File: src/rtl/example_reg_master.sv
// Register-bus initiator: one read/write at a time, acked or timed out; option EXAMPLE_REG_MASTER_UNINIT_CHECK_EN.
// Latency: accept -> rsp_valid = 2 cycles + ack wait (1 cycle for rejected commands).
// Backpressure: cmd_ready only in IDLE; the response is held until rsp_ready.
module example_reg_master #(
    parameter int                  ADDR_WIDTH     = 4,
    parameter int                  DATA_WIDTH     = 32,
    parameter int                  NUM_REGS       = 9,
    parameter int                  TIMEOUT_CYCLES = 16,
    parameter logic [NUM_REGS-1:0] UNRESET_MASK   = 9'b001100000
) (
    input  logic                  clk,
    input  logic                  reset,
    input  logic                  cmd_valid,
    output logic                  cmd_ready,
    input  logic                  cmd_write,
    input  logic [ADDR_WIDTH-1:0] cmd_addr,
    input  logic [DATA_WIDTH-1:0] cmd_wdata,
    output logic                  rsp_valid,
    input  logic                  rsp_ready,
    output logic [DATA_WIDTH-1:0] rsp_rdata,
    output logic                  rsp_err,
    output logic [ADDR_WIDTH-1:0] bus_addr,
    output logic                  bus_wr,
    output logic                  bus_rd,
    output logic [DATA_WIDTH-1:0] bus_wdata,
    input  logic [DATA_WIDTH-1:0] bus_rdata,
    input  logic                  bus_ack
);
    typedef enum logic [1:0] {IDLE, ISSUE, WAIT_ACK, RESP} state_t;

    localparam logic [ADDR_WIDTH:0] NUM_REGS_W   = (ADDR_WIDTH+1)'(NUM_REGS);
    localparam logic [7:0]          TIMEOUT_LAST = 8'(TIMEOUT_CYCLES - 1);

    state_t                  state_q, state_d;
    logic                    write_q, write_d;
    logic [ADDR_WIDTH-1:0]   addr_q, addr_d;
    logic [DATA_WIDTH-1:0]   wdata_q, wdata_d;
    logic [DATA_WIDTH-1:0]   rdata_q, rdata_d;
    logic                    err_q, err_d;
    logic [7:0]              cnt_q, cnt_d;
    logic                    cmd_fire, in_range, uninit_hit, bus_done, expire;

    assign cmd_fire = cmd_valid && cmd_ready;
    assign in_range = {1'b0, cmd_addr} < NUM_REGS_W;
    assign bus_done = ((state_q == ISSUE) || (state_q == WAIT_ACK)) && bus_ack;
    // An ack in the expiry cycle takes priority over the timeout.
    assign expire   = (state_q == WAIT_ACK) && !bus_ack && (cnt_q == TIMEOUT_LAST);

`ifdef EXAMPLE_REG_MASTER_UNINIT_CHECK_EN
    logic [NUM_REGS-1:0] written_q, written_d;
    assign uninit_hit = in_range && !cmd_write && UNRESET_MASK[cmd_addr] && !written_q[cmd_addr];
`else
    logic unused_mask;
    assign unused_mask = ^UNRESET_MASK;
    assign uninit_hit  = 1'b0;
`endif

    always_ff @(posedge clk) begin
        if (reset) begin
            state_q   <= IDLE;
            write_q   <= 1'b0;
            addr_q    <= '0;
            wdata_q   <= '0;
            rdata_q   <= '0;
            err_q     <= 1'b0;
            cnt_q     <= '0;
`ifdef EXAMPLE_REG_MASTER_UNINIT_CHECK_EN
            written_q <= '0;
`endif
        end else begin
            state_q   <= state_d;
            write_q   <= write_d;
            addr_q    <= addr_d;
            wdata_q   <= wdata_d;
            rdata_q   <= rdata_d;
            err_q     <= err_d;
            cnt_q     <= cnt_d;
`ifdef EXAMPLE_REG_MASTER_UNINIT_CHECK_EN
            written_q <= written_d;
`endif
        end
    end

    always_comb begin
        state_d   = state_q;
        write_d   = write_q;
        addr_d    = addr_q;
        wdata_d   = wdata_q;
        rdata_d   = rdata_q;
        err_d     = err_q;
        cnt_d     = cnt_q;
`ifdef EXAMPLE_REG_MASTER_UNINIT_CHECK_EN
        written_d = written_q;
`endif
        case (state_q)
            IDLE: begin
                if (cmd_fire) begin
                    write_d = cmd_write;
                    addr_d  = cmd_addr;
                    wdata_d = cmd_wdata;
                    rdata_d = '0;
                    err_d   = 1'b0;
                    if (!in_range || uninit_hit) begin
                        err_d   = 1'b1;
                        state_d = RESP;
                    end else begin
                        state_d = ISSUE;
                    end
                end
            end
            ISSUE: begin
                cnt_d   = '0;
                state_d = bus_ack ? RESP : WAIT_ACK;
            end
            WAIT_ACK: begin
                if (bus_ack || expire) state_d = RESP;
                else                   cnt_d   = cnt_q + 8'd1;
            end
            RESP: begin
                if (rsp_ready) state_d = IDLE;
            end
            default: state_d = IDLE;
        endcase

        if (bus_done) begin
            rdata_d = write_q ? '0 : bus_rdata;
            err_d   = 1'b0;
`ifdef EXAMPLE_REG_MASTER_UNINIT_CHECK_EN
            if (write_q) written_d[addr_q] = 1'b1;
`endif
        end else if (expire) begin
            rdata_d = '0;
            err_d   = 1'b1;
        end
    end

    // Reset forces every output low in the reset cycle itself, including the strobes.
    always_comb begin
        cmd_ready = 1'b0;
        rsp_valid = 1'b0;
        rsp_rdata = '0;
        rsp_err   = 1'b0;
        bus_addr  = '0;
        bus_wdata = '0;
        bus_wr    = 1'b0;
        bus_rd    = 1'b0;
        if (!reset) begin
            case (state_q)
                IDLE: cmd_ready = 1'b1;
                ISSUE: begin
                    bus_addr  = addr_q;
                    bus_wdata = wdata_q;
                    bus_wr    = write_q;
                    bus_rd    = !write_q;
                end
                WAIT_ACK: begin
                    bus_addr  = addr_q;
                    bus_wdata = wdata_q;
                end
                RESP: begin
                    rsp_valid = 1'b1;
                    rsp_rdata = rdata_q;
                    rsp_err   = err_q;
                end
                default: cmd_ready = 1'b0;
            endcase
        end
    end
endmodule

File: config.mk
export PLATFORM = ihp-sg13g2
export DESIGN_NAME = example_reg_master
export DESIGN_NICKNAME = d
export VERILOG_FILES = /design/src/rtl/example_reg_master.sv
export SDC_FILE = /design/constraint.sdc
export NUM_CORES = 1
export LEC_CHECK = 0
export ABC_AREA = 0
export BUFFER_PORTS_ARGS = -buffer_cell sg13g2_buf_2
export CAP_MARGIN = 10
export CELL_PAD_IN_SITES_DETAIL_PLACEMENT = 1
export CELL_PAD_IN_SITES_GLOBAL_PLACEMENT = 1
export CORE_MARGIN = 20
export CORE_UTILIZATION = 40
export CTS_BUF_LIST = sg13g2_buf_2 sg13g2_buf_4 sg13g2_buf_8
export DETAILED_ROUTE_END_ITERATION = 8
export PLACE_DENSITY_LB_ADDON = 0.1
export SETUP_SLACK_MARGIN = 0.05
export SLEW_MARGIN = 10
export SYNTH_ARGS = -nofsm -noshare
export SYNTH_HDL_FRONTEND = slang
export SYNTH_SLANG_ARGS = --single-unit
File: constraint.sdc
create_clock -name clk -period 1.5 [get_ports clk]
set_input_delay 0.15 -clock clk [delete_from_list [all_inputs] [get_ports clk]]
set_output_delay 0.15 -clock clk [all_outputs]
set_load 0.03 [all_outputs]
# After elaboration in Yosys (flattened, before gate mapping)
# Cells that the tools add are included.
dict set report word_totals {
  ff_bits 80
  inputBits 74
  out_inout_bits 73
  elab_cells 71
}
dict set report classes {
  addsub 1
  magnitude_cmp 1
  eq_ne 8
  muxes 33
  reduce_logical 21
}
# op n
set op_table {}
lappend op_table {{$mux W32} 9}
lappend op_table {{$pmux W8 S2} 1}
lappend op_table {{$mux W1} 15}
lappend op_table {{$add A8 B1 Y8 const B} 1}
lappend op_table {{$eq A8 B4 Y1 const B} 1}
lappend op_table {{$mux W2} 4}
lappend op_table {{$mux W4} 2}
lappend op_table {{$mux W8} 1}
lappend op_table {{$pmux W2 S4} 1}
lappend op_table {{$reduce_and A2 Y1} 4}
lappend op_table {{$ne A2 B2 Y1 const B} 3}
lappend op_table {{$reduce_bool A2 Y1} 3}
lappend op_table {{$reduce_bool A3 Y1} 2}
lappend op_table {{$eq A2 B2 Y1 const B} 2}
lappend op_table {{$logic_and A1 B1 Y1} 4}
lappend op_table {{$lt A4 B4 Y1 const B} 1}
lappend op_table {{$reduce_or A2 Y1} 2}
lappend op_table {{$reduce_and A3 Y1} 1}
lappend op_table {{$eq A2 B1 Y1 const B} 1}
lappend op_table {{$logic_not A1 Y1} 2}
lappend op_table {{$logic_not A2 Y1} 1}
lappend op_table {{$logic_or A1 B1 Y1} 2}
lappend op_table {{$ne A2 B1 Y1 const B} 1}

# Logic depth before layout (Yosys ltp)
# Gate-level depths: netlist of run 1.
dict set report logic_depth {
  depth_word 8
  ltp_mapped 8
}

# Worst setup path after synthesis of run 1
# OpenSTA, ideal clock, no wires.
dict set report synth_timing {
  path_kind {register -> register}
  start {reg state_q[0]}
  end {reg wdata_q[21]}
  t_arrival_ns 1.143
  path_slack_ns 0.229
  path_stages_with_launch 9
  n_path_buf 4
  path_cell_list {dfrbpq_1 > buf_8 > nor3_1 > and2_1 > buf_2 > buf_8 > buf_2 > nand2_1 > o21ai_1}
}
dict set report synth_via {
  elab_chain_cells 5
}
# item line_no
set synth_rtl {}
lappend synth_rtl {{start: declaration} 34} ;# state_t state_q, state_d;
lappend synth_rtl {{start signal: assignment} 71} ;# state_q <= state_d;
lappend synth_rtl {{$logic_not A2 Y1} 148} ;# case (state_q)
lappend synth_rtl {{$mux W1} 148}
lappend synth_rtl {{$mux W1} 147} ;# if (!reset) begin
lappend synth_rtl {{named net cmd_ready} 14} ;# output logic cmd_ready,
lappend synth_rtl {{$logic_and A1 B1 Y1} 43} ;# assign cmd_fire = cmd_valid && cmd_ready;
lappend synth_rtl {{$reduce_and A2 Y1 (no source line)} n/a}
lappend synth_rtl {{end signal: assignment} 74} ;# wdata_q <= wdata_d;
lappend synth_rtl {{end: declaration} 37} ;# logic [DATA_WIDTH-1:0] wdata_q, wdata_d;
# The timed path passes the listed nets, and every way through them passes these cells.
# A chain may end at the register's enable or synchronous reset.

# Worst setup path in the final report of run 1
dict set report layout_timing {
  start {reg state_q[0]}
  end {out bus_wdata[16]}
}
dict set report layout_via {
  elab_chain_cells 4
  word_cells_on_any_way 5
  classes_between {2 x eq/ne; 2 x mux; 1 x reduce/logical}
}
# item line_no
set layout_rtl {}
lappend layout_rtl {{$eq A2 B1 Y1 or $eq A2 B2 Y1 (tied branches)} 148}
lappend layout_rtl {{$reduce_or A2 Y1 (no source line) *} n/a}
lappend layout_rtl {{$mux W32 *} 148}
lappend layout_rtl {{$mux W32 *} 147}
lappend layout_rtl {{end: declaration} 25} ;# output logic [DATA_WIDTH-1:0] bus_wdata,
# Mark *: on every way between the ends. The rest lies on a longest branch, timed or not.

==> impl_metrics.toml, run 1 <==
[synth]
yosysTopAreaCellShare_pct = 54.1
synth_area_leaders = "dfrbpq_1, nand2_1, o21ai_1"
avgSynthCellArea_sq_um = 15.4
synth-seq-cells = 80
synth_cells = 470
synth_flop_cell = "dfrbpq_1"
synth_top_cells_by_count = "nand2_1, dfrbpq_1, o21ai_1"
synthesis.area_sq_um = 7250
yosysMostFrequentCell = "nand2_1"
synth_top_cell_by_area = "dfrbpq_1"
synth.distinct_cells = 28
seq_area_frac_synth_pct = 54.1
ys_warn_count = 1

[power]
total_leakage_power_uw = 0.385
ir_worst_vdd_mv = 8.65
power_density_nw_per_um2 = 476

[drt]
detail_route.vias_per_cell = 5.05
route.detailed.drc = 0
drt_iter0_drc = 189
routed_wl_mm = 20.4
vias = 4102
first_pass_iters = 4
ant_nets = 0
avgRoutedWirePerCell_um = 25.1

[hold_path]
min_to = "wdata_q[27]"
hp-class = "in -> reg"
min_from = "cmd_wdata[27]"
holdPathStages = 3

[global_routing]
grt_pass1_vias = 4378
grt-ovfl-total = 0
grt_pass1_wl_mm = 31.2
antenna_found_initial = 0
grt_max_degree = 17
grtUsageTotal_pct = 9.00

[cts]
clk_pin_slew_worst_paths_ns = 0.03
htreeDepth = 4
cts_buffers = 17
cts.sinks = 80
clock-root-buffer = "buf_4"
cts_tree = "done"
clock_path_buffers = 2
clkLatencyLatePin_ns = 0.33

[sta]
hold_viol = 0
setup_viol = 0
finalSetupTns_ns = 0
worst_pin_slew_ns = 0.217
fin_skew_ns = 0.00404
slew_headroom_pct = 91.3
rsz0062_at_grt = "false"
worst_slack_ns = 0.151
drv_fanout = 1
fmax_mhz = 742
period_needed_ns = 1.35
fin_crit_sh_pct = 89.9
report.final.slew_viol_count = 0

[cells_and_area]
diodes = 0
fin_area_sq_um = 10900
regArea_sq_um = 3920
finalNetCount = 888
syn_to_final_growth_pct = 50.9
fill_cells = 1193
fin_util_pct = 63.3
drive_above_1_share_pct = 23.5
multiInputGateArea_sq_um = 2920

[setup_path]
arrival_ns = 1.20
crit_fanout = 8
crit_type = "reg -> out"
cp_common_cell = "buf_4"
r2r_cells = 7
path_cells = "xnor2_1 -> buf_4 -> buf_4 -> buf_4 -> nor2_1 -> buf_2"
cp_data_required_time_ns = 1.35
rr_endpoint = "rdata_q[19]"
endpoint_kind = "primary output"
reg2reg_from = "state_q[0]"
rrSetupSlack_ns = 0.22
crit_path_top_delay_cell = "dfrbpq_2"
critical-path-max-stage-delay_ns = 0.21
cp-start-kind = "flop"

[placement]
post-place-ws_ns = 0.241
dp.final_hpwl_mm = 14.8
place_area_sq_um = 9250
place_congestion = 0.567
portBuffers = 146

[floorplan]
dieHeight_um = 175
start_util_pct = 42.0
die_x_um = 175
ioPinCount = 147
core_sq_um = 17300
die-area_sq_um = 30500
row_count = 34
num_tap_cells = 0

[flow_run]
cap_violations = 0

[outcome]
failed_checks = "fanout limit"
status = "finished, violations left"
worst max-delay path by stage:
stage | depth (start not counted) | end | from
final | 6 | bus_wdata[16] | state_q[0]
after global routing | 6 | bus_wdata[16] | state_q[0]
after CTS | 7 | rsp_rdata[7] | state_q[0]
after detailed placement | 7 | rsp_rdata[7] | state_q[1]
after global placement | 7 | bus_wdata[31] | reset
after floorplan | 8 | wdata_q[21] | state_q[0]
logic make-up (layout without fill, tap and decap cells):
| group | Yosys count | count (layout) | share of synthesized area, % |
|---|---|---|---|
| multiplexers | 3 | 3 | 0.751 |
| AND/OR/NAND/NOR | 258 | 258 | 28.4 |
| AO/OA/AOI/OAI | 84 | 84 | 10.7 |
| buffers and inverters | 42 | 305 | 5.61 |
| other | 1 | 80 | 0.100 |
| XOR/XNOR | 2 | 2 | 0.401 |
| flip-flops | 80 | 80 | 54.1 |
timing repair:
item	in CTS	in global routing
setup endpoints to repair	58	59
resized for setup	12	16
endpoints found under the hold margin	68	1
pin swaps	1	1
setup buffers	3	5
hold buffers	68	1
layer usage:
layer	GRT usage [%]	routed length, um	up-vias
Metal1	-	-	2193
Metal2	25.3	12300	1859
Metal3	12.2	7900	48
Metal4	0.0737	222	2
Metal5	0	3	-
power by group:
group,internal [uW],total (uW),switching [uW]
clock,802,1340,536
sequential,3090,3140,41.7
combinational,330,736,405
total,4230,5210,983
placed cells by master, fill, tap and decap left out:
cell           netlist  final
a21o_1               2      2
or2_1                2      2
o21ai_1             74     74
buf_4                0     11
buf_8                6     20
nor4_1               7      7
nand2b_1             3      3
nor4_2               1      1
and4_1               1      1
nand3_1              2      2
or4_1                3      3
nand2_2              0      1
nand3b_1             1      1
nor2_1              43     42
tiehi                1     80
dlygate4sd3_1        0     69
buf_1               20     44
nand4_1              2      2
nor2b_1              1      1
a221oi_1             1      1
nor2_2               0      1
xnor2_1              2      2
and2_1              37     37
nand2b_2             1      1
dfrbpq_1            80     78
buf_2                9    154
nand2_1            147    146
a22oi_1              1      1
a21oi_1              6      6
inv_1                7      7
mux2_1               3      3
dfrbpq_2             0      2
nor3_1               7      7
state kept, by name, indices dropped and copies added, names as in the netlist:
register and cells:
addr_q 4, cnt_q 8, err_q 1, rdata_q 32, state_q 2, wdata_q 32, write_q 1
layout make-up:
type                       count  share of cell area, %
inverter                       7                  0.348
clock buffer                  17                   3.58
sequential                    80                   35.9
tie                           80                   5.31
timing repair buffer         281                   28.2
multi-input combinational    347                   26.7
worst max-delay path, delay by kind of cell, from the launching register on:
kind	cells	cell delay [ns]
xor+xnor	1	0.11
simple gates	1	0.05
flops	1	0.21
buf+inv	4	0.50
metrics by stage:
step | hold WS [ns] | std cells | power [uW]
final | 0.0195 | 812 | 5210
after global routing | 0.00779 | 812 | 5420
after CTS | 0.00716 | 806 | 5190
after detailed placement | 0.286 | 718 | 3730
after global placement | 0.281 | 718 | 3710
after floorplan | 0.237 | 549 | 3520
Power figures use the tool's default switching activity.
==> inputs of run 2 (changes only) <==
--- a/config.mk
+++ b/config.mk
@@ -10,7 +10,6 @@
 export CAP_MARGIN = 10
 export CELL_PAD_IN_SITES_DETAIL_PLACEMENT = 1
 export CELL_PAD_IN_SITES_GLOBAL_PLACEMENT = 1
-export CORE_MARGIN = 20
 export CORE_UTILIZATION = 40
 export CTS_BUF_LIST = sg13g2_buf_2 sg13g2_buf_4 sg13g2_buf_8
 export DETAILED_ROUTE_END_ITERATION = 8
==> run 2 against run 1 <==
Via count increased by 2.2%. Critical path depth decreased by 1. Clock-buffer cell count unchanged. First-iteration DRC count decreased by 2.1%. The flow still finishes with violations (fanout limit). Clock power about the same. Clock skew increased by 0.0011 ns.
==> impl_metrics.toml, run 2 (synthesized netlist as in run 1, its figures left out) <==
[outcome]
status = "finished, violations left"
failed_checks = "fanout limit"

[cells_and_area]
diodes = 0
fin_util_pct = 62.2
layout_commonest_cell = "buf_2"
fin_cells = 824
drive_above_1_share_pct = 23.3
fill_cells = 1221
syn_to_final_growth_pct = 52.1
finalNetCount = 900
reg_top3 = "rdata_q x32, wdata_q x32, cnt_q x8"
final_cell_mix = "buf_2, nand2_1, tiehi, dfrbpq_1, o21ai_1"

[setup_path]
arrival_ns = 1.20
cp_data_required_time_ns = 1.35
critical-path-max-stage-delay_ns = 0.21
crit_buf_inv = 3
cp_common_cell = "buf_2"
path_cells = "xnor2_1 -> buf_2 -> buf_2 -> nor2_1 -> buf_2"
endpoint_kind = "primary output"
cp-start-kind = "flop"
crit_fanout = 7
crit_path_top_delay_cell = "dfrbpq_2"
cpLargestDelayFamily = "buffers and inverters"
crit_type = "reg -> out"

[power]
power_density_nw_per_um2 = 475
combPwrFrac_pct = 14.4
intPower_uw = 4230
total_leakage_power_uw = 0.407
p_total_uw = 5240
p_clk_share_pct = 25.7
p_sw_uw = 1000
ir_worst_vdd_mv = 8.93
p_sw_share_pct = 19.1
seqPwrFrac_pct = 59.9

[drt]
dr_wl_metal3_mm = 8.13
avgRoutedWirePerCell_um = 24.5
first_pass_iters = 4
detail_route.vias_per_cell = 5.09
route.detailed.drc = 0
drt_iter0_drc = 185
route.metal4.wl_um = 316
wirelength_metal2_mm = 11.8
ant_nets = 0
vias = 4192
routed_wl_mm = 20.2

[global_routing]
antenna_found_initial = 0
grtUsageTotal_pct = 9.50
use_metal4_pct = 0.0793
grt_pass1_wl_mm = 30.8
busiest_layer = "Metal2"
gr-usage-metal2_pct = 26.0
grt-ovfl-total = 0
grtUsagemetal3_pct = 13.4
grt_max_degree = 17
grt_pass1_vias = 4547

[cts]
cts_tree = "done"
clock-root-buffer = "buf_4"
clk_pin_slew_worst_paths_ns = 0.03
htreeDepth = 4
clkLatencyLatePin_ns = 0.33
cts.sinks = 80
cts_buffers = 17
clock_path_buffers = 2

[floorplan]
die-area_sq_um = 28800
start_util_pct = 40.9
die_x_um = 170
core_sq_um = 17700
dieHeight_um = 170
num_tap_cells = 0
ioPinCount = 147
row_count = 35

[sta]
hold_viol = 0
slew_headroom_pct = 91.9
setup_viol = 0
drv_fanout = 1
worst_pin_slew_ns = 0.204
fin_crit_sh_pct = 90.2
rsz0062_at_grt = "false"
fmax_mhz = 739
report.final.slew_viol_count = 0
finalSetupTns_ns = 0
period_needed_ns = 1.35
fin_skew_ns = 0.00517

[placement]
place_congestion = 0.560
placedCellCount = 730
dp.final_hpwl_mm = 14.6
portBuffers = 146

[hold_path]
hp-class = "in -> reg"

[flow_run]
cap_violations = 0
-- run 2: metal layers --
metal	share of wire, %	vias up
Metal4	1.6	0
Metal5	0	-
Metal3	40	54
Metal2	58	1918
Metal1	-	2220
-- run 2: timing repair --
item,in CTS,in global routing
hold buffers,64,3
setup buffers,5,5
resized for setup,7,22
pin swaps,1,1
hold endpoints to repair,64,3
setup endpoints to repair,41,66
-- run 2: power by group through the flow --
stage                     clock network, uW  logic [uW]  registers (uW)
after floorplan                           0         375            3150
after global placement                    0         548            3160
after detailed placement                  0         569            3170
after CTS                              1380         693            3140
after global routing                   1480         827            3140
final                                  1350         754            3140
-- run 2: worst reg2reg max path, stage delays in order (launching register included) --
cell and delay (ns):
dfrbpq_1 0.20, or4_1 0.28, or2_1 0.13, a22oi_1 0.12, buf_8 0.11, buf_2 0.08
buf_1 0.16, o21ai_1 0.11
-- run 2: path summary, 6_finish.rpt --
path / startpoint / end / slack, ns / cells past startpoint
worst min register to register: rdata_q[8] / rdata_q[8] / 0.30 / 2
worst max register to register: cnt_q[4] / rdata_q[25] / 0.17 / 7
worst max-delay path: state_q[1] / bus_wdata[26] / 0.15 / 5
worst min-delay path: bus_rdata[16] / rdata_q[16] / 0.01 / 3
-- run 2: layout make-up --
class,instances,area [sq um],share of cell area (%)
clock buffer,17,392,3.55
inverter,7,39.9,0.362
multi-input combinational,347,2940,26.7
sequential,80,3920,35.6
tie,80,581,5.27
timing repair buffer,293,3150,28.6
-- run 2: stage by stage --
step	hold WS, ns	setup WS [ns]	instance area [sq um]
global placement	0.282	0.283	9330
global route	0.00319	0.0526	11000
finish	0.00963	0.147	11000
detailed placement	0.286	0.185	9360
floorplan	0.237	0.229	7820
CTS	0.0000595	0.0600	10800
==> inputs of run 3 (changes only) <==
--- a/config.mk
+++ b/config.mk
@@ -13,7 +13,7 @@
 export CORE_UTILIZATION = 40
 export CTS_BUF_LIST = sg13g2_buf_2 sg13g2_buf_4 sg13g2_buf_8
 export DETAILED_ROUTE_END_ITERATION = 8
-export PLACE_DENSITY_LB_ADDON = 0.1
+export PLACE_DENSITY_LB_ADDON = 0.15
 export SETUP_SLACK_MARGIN = 0.05
 export SLEW_MARGIN = 10
 export SYNTH_ARGS = -nofsm -noshare
==> constraint.sdc (replaced) <==
create_clock -name clk -period 1.5 [get_ports clk]
set_input_delay 0.15 -clock clk [delete_from_list [all_inputs] [get_ports clk]]
set_output_delay 0.15 -clock clk [all_outputs]
set_load 0.02 [all_outputs]
==> run 3 against run 2 <==
The flow still finishes with violations (fanout limit). Sequential power barely moved. Via count is 1.4% lower. Sequential share of layout area down 0.20 points. Combinational power up 7.7%. Flip-flop and latch count unchanged. Global-route usage is 0.16 points lower. Wire length decreased by 1.9%. Critical path type unchanged.
==> impl_metrics.toml, run 3 (synthesized netlist as in run 1, its figures left out) <==
[outcome]
status = "finished, violations left"
failed_checks = "fanout limit"

[drt]
detail_route.vias_per_cell = 5.07
first_pass_iters = 4
route.detailed.drc = 0
ant_nets = 0
routed_wl_mm = 19.8
route.metal4.wl_um = 243
vias = 4134
drt_iter0_drc = 212
avgRoutedWirePerCell_um = 24.3
dr_wl_metal3_mm = 7.93
wirelength_metal2_mm = 11.6

[global_routing]
grtUsageTotal_pct = 9.34
grt_pass1_wl_mm = 30.5
grt_max_degree = 17
grt-ovfl-total = 0
antenna_found_initial = 0
grt_pass1_vias = 4520

[sta]
slew_headroom_pct = 91.4
rsz0062_at_grt = "true"
period_needed_ns = 1.40
setup_viol = 0
fin_crit_sh_pct = 93.4
worst_pin_slew_ns = 0.216
finalSetupTns_ns = 0
report.final.slew_viol_count = 0
hold_viol = 0
fin_skew_ns = 0.00409
drv_fanout = 1
fmax_mhz = 714

[setup_path]
crit_buf_inv = 5
cp_num_cells = 7
cp-start-kind = "flop"
crit_end = "bus_wdata[27]"
arrival_ns = 1.25
crit_type = "reg -> out"
reg2reg_from = "state_q[0]"
crit_fanout = 5
crit_path_top_delay_cell = "dfrbpq_2"
critical-path-max-stage-delay_ns = 0.21
critPathLaunch = "state_q[0]"
cpLargestDelayFamily = "buffers and inverters"
rr_endpoint = "rdata_q[29]"
path_cells = "buf_8 -> xnor2_1 -> buf_4 -> buf_8 -> buf_8 -> nor2_2 -> buf_2"
cp_data_required_time_ns = 1.35
cp_common_cell = "buf_8"
endpoint_kind = "primary output"
r2r_cells = 11
rrSetupSlack_ns = 0.12

[cts]
clock_path_buffers = 2
clkLatencyLatePin_ns = 0.33
clock-root-buffer = "buf_4"
cts.sinks = 80
htreeDepth = 4
cts_buffers = 17
cts_tree = "done"
clk_pin_slew_worst_paths_ns = 0.03

[floorplan]
die_x_um = 170
core_sq_um = 17700
dieHeight_um = 170
die-area_sq_um = 28800
ioPinCount = 147
num_tap_cells = 0
row_count = 35
start_util_pct = 40.9

[cells_and_area]
layout_commonest_cell = "buf_2"
regArea_sq_um = 3920
reg_top3 = "rdata_q x32, wdata_q x32, cnt_q x8"
fin_area_sq_um = 11100
syn_to_final_growth_pct = 53.0
finalNetCount = 892
fill_cells = 1212
final_cell_mix = "buf_2, nand2_1, tiehi, dfrbpq_1, o21ai_1"
drive_above_1_share_pct = 25.0
diodes = 0
multiInputGateArea_sq_um = 2960

[placement]
dp.final_hpwl_mm = 14.3
place_area_sq_um = 9280
place_congestion = 0.546
portBuffers = 146

[hold_path]
hp-class = "in -> reg"

[power]
power_density_nw_per_um2 = 478
ir_worst_vdd_mv = 21.5
total_leakage_power_uw = 0.410

[flow_run]
cap_violations = 0
-- run 3: cell count changes in the layout (fill, tap and decap cells not counted), sizes merged --
cell         delta
buf            -10
dlygate4sd3     +2
-- run 3: where the power goes --
| part | switching (uW) | internal [uW] |
|---|---|---|
| Clock | 549 | 802 |
| Sequential | 45.0 | 3090 |
| Combinational | 413 | 399 |
| Total | 1010 | 4290 |
-- run 3: worst min-delay path by stage --
| stage | startpoint | to | slack (ns) | cells after the start |
|---|---|---|---|---|
| after floorplan | rsp_ready | state_q[1] | 0.24 | 1 |
| after global placement | rdata_q[4] | rdata_q[4] | 0.28 | 2 |
| after detailed placement | rdata_q[2] | rdata_q[2] | 0.29 | 2 |
| after CTS | bus_rdata[16] | rdata_q[16] | 0.002 | 3 |
| after global routing | bus_rdata[16] | rdata_q[16] | 0.001 | 3 |
| final | bus_rdata[16] | rdata_q[16] | 0.01 | 3 |
-- run 3: layout make-up --
class	instances	area share, %
Multi-Input combinational cell	347	26.7
Timing Repair Buffer	285	28.8
Clock buffer	17	3.53
Sequential cell	80	35.4
Inverter	7	0.344
Tie cell	80	5.24
-- run 3: through the flow --
step	hold slack (ns)	worst slack, ns	util (%)	power, uW	instances
2_1_floorplan	0.237	0.336	-	3510	549
3_3_place_gp	0.281	0.269	52.3	3700	715
3_5_place_dp	0.286	0.0151	52.4	3720	717
4_1_cts	0.00220	0.0734	61.5	5230	812
5_1_grt	0.000967	0.0289	62.6	5490	816
6_report	0.0141	0.0987	62.6	5300	816
-- run 3: timing repair --
item,4_1_cts,5_1_grt
setup endpoints to repair,72,81
resized for setup,7,24
hold buffers,69,0
pin swaps,2,3
setup buffers,9,4
hold endpoints to repair,68,0
-- run 3: layer usage --
layer   share of wire [%]  track usage, %
Metal2                 59            25.5
Metal3                 40            13.3
Metal4                1.2               0
Metal5                  0               0
-- run 3: worst register-to-register path: cells and delay by family, from the launching register on --
| kind | cells | stage delay [ns] |
|---|---|---|
| AND/OR/NAND/NOR | 2 | 0.21 |
| buffers and inverters | 7 | 0.63 |
| AO/OA/AOI/OAI | 1 | 0.06 |
| flip-flops | 1 | 0.20 |
| XOR/XNOR | 1 | 0.14 |
